--- src/rtl/spell_mem_initiator.sv ---
// Spell memory bus initiator: arbitrates fetch vs. load/store, runs one bus access at a
// time with a bounded wait on the responder, and returns a registered response.
module spell_mem_initiator #(
  parameter int unsigned TIMEOUT_CYCLES = 15
) (
  input  logic       clock,
  input  logic       reset,
  input  logic       fetch_valid,
  input  logic [7:0] fetch_addr,
  output logic       fetch_ready,
  input  logic       dreq_valid,
  input  logic       dreq_write,
  input  logic       dreq_code,
  input  logic [7:0] dreq_addr,
  input  logic [7:0] dreq_wdata,
  output logic       dreq_ready,
  output logic       resp_valid,
  output logic       resp_port,
  output logic [7:0] resp_rdata,
  output logic       resp_error,
  output logic       mem_select,
  output logic [7:0] mem_addr,
  output logic [7:0] mem_wdata,
  output logic [1:0] mem_memory_type,
  output logic       mem_write,
  input  logic [7:0] mem_rdata,
  input  logic       mem_data_ready
);

  localparam logic [1:0] MemoryTypeData = 2'd1;
  localparam logic [1:0] MemoryTypeCode = 2'd2;
  localparam logic [7:0] TimeoutLimit   = 8'(TIMEOUT_CYCLES);

  typedef enum logic [1:0] {StIdle, StAccess, StRelease} state_e;

  state_e     state_q, state_d;
  logic [7:0] tmo_cnt_q, tmo_cnt_d;
  logic       last_dreq_q, last_dreq_d;
  logic       port_q, port_d;
  logic       mem_select_q, mem_select_d;
  logic [7:0] mem_addr_q, mem_addr_d;
  logic [7:0] mem_wdata_q, mem_wdata_d;
  logic [1:0] mem_type_q, mem_type_d;
  logic       mem_write_q, mem_write_d;
  logic       resp_valid_q, resp_valid_d;
  logic       resp_port_q, resp_port_d;
  logic [7:0] resp_rdata_q, resp_rdata_d;
  logic       resp_error_q, resp_error_d;
  logic       grant_fetch, grant_dreq;

  // Round-robin on ties: the port that lost the previous grant wins.
  always_comb begin
    grant_fetch = 1'b0;
    grant_dreq  = 1'b0;
    if (state_q == StIdle && !reset) begin
      if (fetch_valid && dreq_valid) begin
        grant_dreq  = !last_dreq_q;
        grant_fetch = last_dreq_q;
      end else begin
        grant_fetch = fetch_valid;
        grant_dreq  = dreq_valid;
      end
    end
  end

  always_comb begin
    state_d      = state_q;
    tmo_cnt_d    = tmo_cnt_q;
    last_dreq_d  = last_dreq_q;
    port_d       = port_q;
    mem_select_d = mem_select_q;
    mem_addr_d   = mem_addr_q;
    mem_wdata_d  = mem_wdata_q;
    mem_type_d   = mem_type_q;
    mem_write_d  = mem_write_q;
    resp_valid_d = 1'b0;
    resp_port_d  = resp_port_q;
    resp_rdata_d = resp_rdata_q;
    resp_error_d = resp_error_q;
    case (state_q)
      StIdle: begin
        if (grant_dreq) begin
          mem_select_d = 1'b1;
          mem_addr_d   = dreq_addr;
          mem_wdata_d  = dreq_wdata;
          mem_write_d  = dreq_write;
          mem_type_d   = dreq_code ? MemoryTypeCode : MemoryTypeData;
          port_d       = 1'b1;
          last_dreq_d  = 1'b1;
          tmo_cnt_d    = 8'd0;
          state_d      = StAccess;
        end else if (grant_fetch) begin
          mem_select_d = 1'b1;
          mem_addr_d   = fetch_addr;
          mem_wdata_d  = 8'd0;
          mem_write_d  = 1'b0;
          mem_type_d   = MemoryTypeCode;
          port_d       = 1'b0;
          last_dreq_d  = 1'b0;
          tmo_cnt_d    = 8'd0;
          state_d      = StAccess;
        end
      end
      StAccess: begin
        if (mem_data_ready) begin
          mem_select_d = 1'b0;
          resp_valid_d = 1'b1;
          resp_port_d  = port_q;
          resp_error_d = 1'b0;
          resp_rdata_d = mem_write_q ? 8'd0 : mem_rdata;
          state_d      = StRelease;
        end else begin
          tmo_cnt_d = tmo_cnt_q + 8'd1;
          if (tmo_cnt_q + 8'd1 == TimeoutLimit) begin
            mem_select_d = 1'b0;
            resp_valid_d = 1'b1;
            resp_port_d  = port_q;
            resp_error_d = 1'b1;
            resp_rdata_d = 8'd0;
            state_d      = StRelease;
          end
        end
      end
      StRelease: begin
        // Wait for the responder to drop data_ready, absorbing late or sticky ready.
        if (!mem_data_ready) begin
          state_d = StIdle;
        end
      end
      default: state_d = StIdle;
    endcase
  end

  always_ff @(posedge clock) begin
    if (reset) begin
      state_q      <= StIdle;
      tmo_cnt_q    <= 8'd0;
      last_dreq_q  <= 1'b0;
      port_q       <= 1'b0;
      mem_select_q <= 1'b0;
      mem_addr_q   <= 8'd0;
      mem_wdata_q  <= 8'd0;
      mem_type_q   <= 2'd0;
      mem_write_q  <= 1'b0;
      resp_valid_q <= 1'b0;
      resp_port_q  <= 1'b0;
      resp_rdata_q <= 8'd0;
      resp_error_q <= 1'b0;
    end else begin
      state_q      <= state_d;
      tmo_cnt_q    <= tmo_cnt_d;
      last_dreq_q  <= last_dreq_d;
      port_q       <= port_d;
      mem_select_q <= mem_select_d;
      mem_addr_q   <= mem_addr_d;
      mem_wdata_q  <= mem_wdata_d;
      mem_type_q   <= mem_type_d;
      mem_write_q  <= mem_write_d;
      resp_valid_q <= resp_valid_d;
      resp_port_q  <= resp_port_d;
      resp_rdata_q <= resp_rdata_d;
      resp_error_q <= resp_error_d;
    end
  end

  assign fetch_ready     = grant_fetch;
  assign dreq_ready      = grant_dreq;
  assign mem_select      = mem_select_q;
  assign mem_addr        = mem_addr_q;
  assign mem_wdata       = mem_wdata_q;
  assign mem_memory_type = mem_type_q;
  assign mem_write       = mem_write_q;
  assign resp_valid      = resp_valid_q;
  assign resp_port       = resp_port_q;
  assign resp_rdata      = resp_rdata_q;
  assign resp_error      = resp_error_q;

endmodule

--- config.mk ---
export PLATFORM = ihp-sg13g2
export DESIGN_NAME = spell_mem_initiator
export DESIGN_NICKNAME = d
export VERILOG_FILES = /design/src/rtl/spell_mem_initiator.sv
export SDC_FILE = /design/constraint.sdc
export NUM_CORES = 1
export LEC_CHECK = 0
export BUFFER_PORTS_ARGS = -buffer_cell sg13g2_buf_2
export CORE_MARGIN = 35
export CORE_UTILIZATION = 55
export DETAILED_ROUTE_END_ITERATION = 8
export GPL_TIMING_DRIVEN = 0
export PLACE_DENSITY = 0.95
export SLEW_MARGIN = 0
export SYNTH_ARGS = -nofsm -noshare
export SYNTH_HDL_FRONTEND = slang
export SYNTH_SLANG_ARGS = --single-unit
--- constraint.sdc ---
create_clock -name clock -period 2 [get_ports clock]
set_input_delay 0.4 -clock clock [delete_from_list [all_inputs] [get_ports clock]]
set_output_delay 0.4 -clock clock [all_outputs]
set_load 0.02 [all_outputs]
==> impl_metrics.toml, run 1 <==
[pwr]
internal_power_mw = 1.46
p_leak_nw = 104
combPwrFrac = 0.123
seq_power_share = 0.675
p_switching_mw = 0.335
total_power_mw = 1.79
power.share.clock = 0.203
power_density_nw_per_um2 = 370
p_sw_frac = 0.187
vdd_drop_max_mv = 2.24

[timing]
maxSlewHeadroom = 0.783
finalSetupViolations = 0
rsz0062_at_grt = "false"
finalCriticalPeriod_ps = 1720
drv_fanout = 0
setup-tns-final_ps = 0
fmaxAchievable_mhz = 581
worst_pin_slew_ps = 544
period_share = 0.861
skew_ps = 7.16
hold_viol_final = 0
finalMaxSlewViolations = 0

[place]
dp.cells = 336
port_buffers = 71
dp_hpwl_mm = 7.53
gp_congestion = 0.547

[grt]
grt_max_degree = 9
antenna_found_initial = 0
grt_overflow_total = 0
grt_pass1_wl_mm = 13.3
grt_pass1_vias = 1876
grt_usage = 0.0516

[run]
drv_cap = 0

[die]
tapCellCount = 0
die_h_um = 152
die_w_um = 152
num_rows = 20
start_util = 0.596
coreArea_um2 = 6130
die_area_um2 = 23000
pin_count = 72

[synthesis]
synth_area_um2 = 3650
synth_seq_cells = 42
yosysSeqAreaShare = 0.563
synthCells = 213
synth_top_cell_by_area = "dfrbpq_1"
yosysWarningCount = 1
synth_most_common_cell = "dfrbpq_1"
yosysUniqueCellTypes = 25
netlist.area_leader.share = 0.563
ys_top_cells_by_count = "42 x dfrbpq_1, 40 x nor2_1, 15 x nand2b_1"
synth_area_leaders = "dfrbpq_1 56%, nor2_1 7.9%, mux2_1 4.0%, nand2b_1 3.7%, nor3_1 3.5%"
synthFlopType = "dfrbpq_1"
postSynthAreaPerCell_um2 = 17.2

[clock_network]
cts-root-buf = "buf_4"
holdBufCountCts = 0
postCtsSetupBuffers = 0
insertion_delay_ps = 230
cts_tree = "built"
ctsResizeCount = 0
clkSlewWorstSetupHoldPaths_ps = 50
clock_sink_count = 42
clockBufferDepth = 2
cts_buffers = 9
cts_max_level = 3

[worst_setup_path]
crit_path_max_incr_delay_ps = 230
required_ps = 1600
cp_max_fo = 8
cpLargestDelayFamily = "buffers and inverters"
path_class = "flop to primary output"
crit_slowest_cell = "dfrbpq_1"
end_kind = "primary output"
cp-start-kind = "flop"
arrival_ps = 1320
crit_top_cell = "buf_2"
path_buf_inv = 4
crit_chain = "nor3_2 > and3_1 > buf_2 > buf_1 > buf_2 > buf_2"

[finish]
nets = 386
area_growth_pct = 32.4
finalNonFillerCells = 351
drive_above_1_share = 0.242
final_util = 0.789
num_antenna_cells = 0

[route]
num_vias = 1815
ant_nets = 0
totalWireLength_mm = 9.05
drtIter0Drc = 99
via_per_inst = 5.17
first_pass_iters = 4
wl_per_cell_um = 25.8
drc_errors = 0

[status]
status = "finished clean"

[hold_path]
min_path_type = "flop to flop"
==> worst min-delay path: stages, from the launching register on <==
cell and delay (ps):
dfrbpq_1 180, a22oi_1 60, nor2_1 30
==> state kept, by name, indices dropped and copies added, names as in the netlist <==
signal           count
resp_valid           1
mem_write            1
resp_rdata           8
port_q               1
mem_addr             8
state_q              2
mem_memory_type      2
resp_error           1
resp_port            1
mem_select           1
mem_wdata            8
tmo_cnt_q            8
==> path summary, 6_finish.rpt <==
check	from	end	slack [ps]	depth (start not counted)
worst max-delay path	state_q[0]	dreq_ready	280	6
worst min-delay path	mem_wdata[2]	mem_wdata[2]	300	2
worst max register to register	state_q[0]	mem_wdata[0]	540	8
worst min register to register	mem_wdata[2]	mem_wdata[2]	300	2
==> metal layers <==
metal,routed length [um],GRT usage,up-vias
Metal1,-,-,995
Metal4,148,0,0
Metal2,4770,0.125,783
Metal5,0,0,-
Metal3,4130,0.0850,37
==> layout make-up <==
type	instances	area, um2
Timing Repair Buffer	82	724
Buffer	12	94.3
Sequential cell	42	2060
Inverter	2	10.9
Tie cell	42	305
Clock buffer	9	131
Clock inverter	6	32.7
Multi-Input combinational cell	156	1480
Fill cell	281	1290
==> metrics by stage <==
step	instance area, um2	hold slack, ps	worst slack (ps)
floorplan	3950	297	659
global placement	4600	281	369
detailed placement	4680	279	265
CTS	4840	305	255
global route	4840	320	164
finish	4840	303	279
==> power by group through the flow <==
stage	Combinational, mW	Clock [mW]	Sequential (mW)
after detailed placement	0.218	0	1.22
after floorplan	0.103	0	1.24
after CTS	0.220	0.375	1.21
final	0.220	0.363	1.21
after global placement	0.205	0	1.22
after global routing	0.241	0.409	1.21
==> cell families after synthesis <==
family                 count (synthesis)  share of synthesized area
multiplexers                           8                     0.0397
buffers and inverters                 14                     0.0288
AO/OA/AOI/OAI                         38                      0.101
AND/OR/NAND/NOR                      106                      0.249
flip-flops                            42                      0.563
XOR/XNOR                               4                     0.0159
other                                  1                    0.00199
==> layout by cell type, fill, tap and decap left out, types with 3 or more instances in the layout <==
| cell type | n |
|---|---|
| tiehi | 42 |
| a21oi_1 | 12 |
| buf_1 | 19 |
| nand2b_1 | 15 |
| a22oi_1 | 11 |
| nor2_1 | 40 |
| buf_2 | 75 |
| nor2b_1 | 6 |
| nand3_1 | 9 |
| buf_4 | 9 |
| xnor2_1 | 4 |
| o21ai_1 | 14 |
| mux2_1 | 8 |
| nand2_1 | 9 |
| inv_1 | 8 |
| dfrbpq_1 | 42 |
| or2_1 | 3 |
| nor3_1 | 14 |
Power figures use the tool's default switching activity.
==> run 2: changes to the inputs <==
--- a/config.mk
+++ b/config.mk
@@ -6,11 +6,12 @@
 export NUM_CORES = 1
 export LEC_CHECK = 0
 export BUFFER_PORTS_ARGS = -buffer_cell sg13g2_buf_2
+export CORE_ASPECT_RATIO = 0.5
 export CORE_MARGIN = 35
-export CORE_UTILIZATION = 55
+export CORE_UTILIZATION = 35
 export DETAILED_ROUTE_END_ITERATION = 8
 export GPL_TIMING_DRIVEN = 0
-export PLACE_DENSITY = 0.95
+export PLACE_DENSITY_LB_ADDON = 0.08
 export SLEW_MARGIN = 0
 export SYNTH_ARGS = -nofsm -noshare
 export SYNTH_HDL_FRONTEND = slang
==> impl_metrics.toml, run 2 (synthesis results as in run 1) <==
[timing]
finalCriticalPeriod_ps = 1870
fmaxAchievable_mhz = 535
period_share = 0.934
finalMaxSlewViolations = 0
drv_fanout = 0
worst_slack_ps = 131
hold_viol_final = 0
worst_pin_slew_ps = 572
rsz0062_at_grt = "false"
maxSlewHeadroom = 0.772
skew_ps = 1.82
finalSetupViolations = 0

[worst_setup_path]
crit_path_end = "dreq_ready"
r2r-end = "resp_rdata[7]"
setup.worst_path.start = "reset"
path_class = "input port to primary output"
rrSetupSlack_ps = 560
cp_max_fo = 8
end_kind = "primary output"
cp.depth = 8
cpLargestDelayFamily = "buffers and inverters"
crit_path_max_incr_delay_ps = 160
crit_top_cell = "buf_2"
cp-start-kind = "input port"
reg2reg_depth = 7
required_ps = 1600
path_buf_inv = 6
crit_slowest_cell = "and3_1"
crit_chain = "buf_2 > nor3_2 > and3_1 > buf_2 > buf_2 > buf_2 > buf_1 > buf_2"
reg2reg_from = "tmo_cnt_q[0]"
arrival_ps = 1470

[finish]
num_antenna_cells = 0
drive_above_1_share = 0.245
area_growth_pct = 34.7
final_cell_mix = "76 x buf_2, 42 x dfrbpq_1, 42 x tiehi, 40 x nor2_1, 18 x buf_1"
nets = 386
final_common_cell = "buf_2"

[pwr]
vdd_drop_max_mv = 4.30
power_density_nw_per_um2 = 404
p_leak_nw = 326
total_power_mw = 1.99

[clock_network]
cts_max_level = 3
clock_sink_count = 42
insertion_delay_ps = 170
clockBufferDepth = 2
postCtsSetupBuffers = 0
cts_buffers = 9
holdBufCountCts = 0
cts-root-buf = "buf_8"
cts_tree = "built"
clkSlewWorstSetupHoldPaths_ps = 30

[die]
num_rows = 18
die_h_um = 142
tapCellCount = 0
coreArea_um2 = 9800
start_util = 0.373
pin_count = 72
die_area_um2 = 30500
die_w_um = 215

[route]
drc_errors = 0
ant_nets = 0
drtIter0Drc = 38
via_per_inst = 5.01
wl_per_cell_um = 26.0
first_pass_iters = 4
totalWireLength_mm = 9.12
num_vias = 1759

[grt]
grt_usage = 0.0396
grt_pass1_vias = 1869
grt_max_degree = 9
grt_overflow_total = 0
grt_pass1_wl_mm = 13.0
antenna_found_initial = 0

[hold_path]
min_path_type = "flop to flop"

[place]
place_ws_ps = -12.8
dp_hpwl_mm = 7.55
port_buffers = 71
gp_congestion = 0.534

[status]
status = "finished clean"

[run]
drv_cap = 0
[run 2: final cells by class]
cell class              instances  area (um2)
clock inverters                 6        32.7
clock buffers                   9         212
flip-flops and latches         42        2060
multi-input cells             156        1480
plain buffers                  12        94.3
tie cells                      42         305
fillers                       585        4880
inverters                       2        10.9
repair buffers                 82         726
[run 2: how the worst min path moves through the flow]
stage	start	slack, ps	depth (start not counted)	endpoint
after floorplan	tmo_cnt_q[7]	300	2	tmo_cnt_q[7]
after global placement	resp_error	280	2	resp_error
after detailed placement	resp_error	280	2	resp_error
after CTS	resp_error	290	2	resp_error
after global routing	resp_error	310	2	resp_error
final	resp_error	290	2	resp_error
[run 2: repair_timing]
action,4_1_cts,5_1_grt
endpoints found under the hold margin,0,0
endpoints found under the setup margin,1,0
resized for setup,1,0
[run 2: per-layer routing]
layer | global-route usage | up-vias | routed length (um)
Metal2 | 0.0915 | 746 | 4720
Metal1 | - | 996 | -
Metal4 | 0 | 0 | 117
Metal3 | 0.0692 | 17 | 4290
Metal5 | 0 | - | 0
[run 2: where the power goes]
part / total, mW / switching (mW) / internal [mW]
logic: 0.216 / 0.124 / 0.0927
clock network: 0.563 / 0.223 / 0.339
registers: 1.21 / 0.0169 / 1.19
[run 2: through the flow]
stage	instances	TNS [ps]	cell area [um2]	hold WS [ps]	utilization
after floorplan	254	0	3950	297	-
after global placement	325	0	4600	280	0.469
after detailed placement	336	-12.8	4680	284	0.477
after CTS	351	0	4920	292	0.502
after global routing	351	0	4920	311	0.502
final	351	0	4920	292	0.502
[run 2: tightest hold or removal path, stage by stage (launching register included)]
cell      delay [ps]
dfrbpq_1         180
a21oi_1           40
nor3_1            40
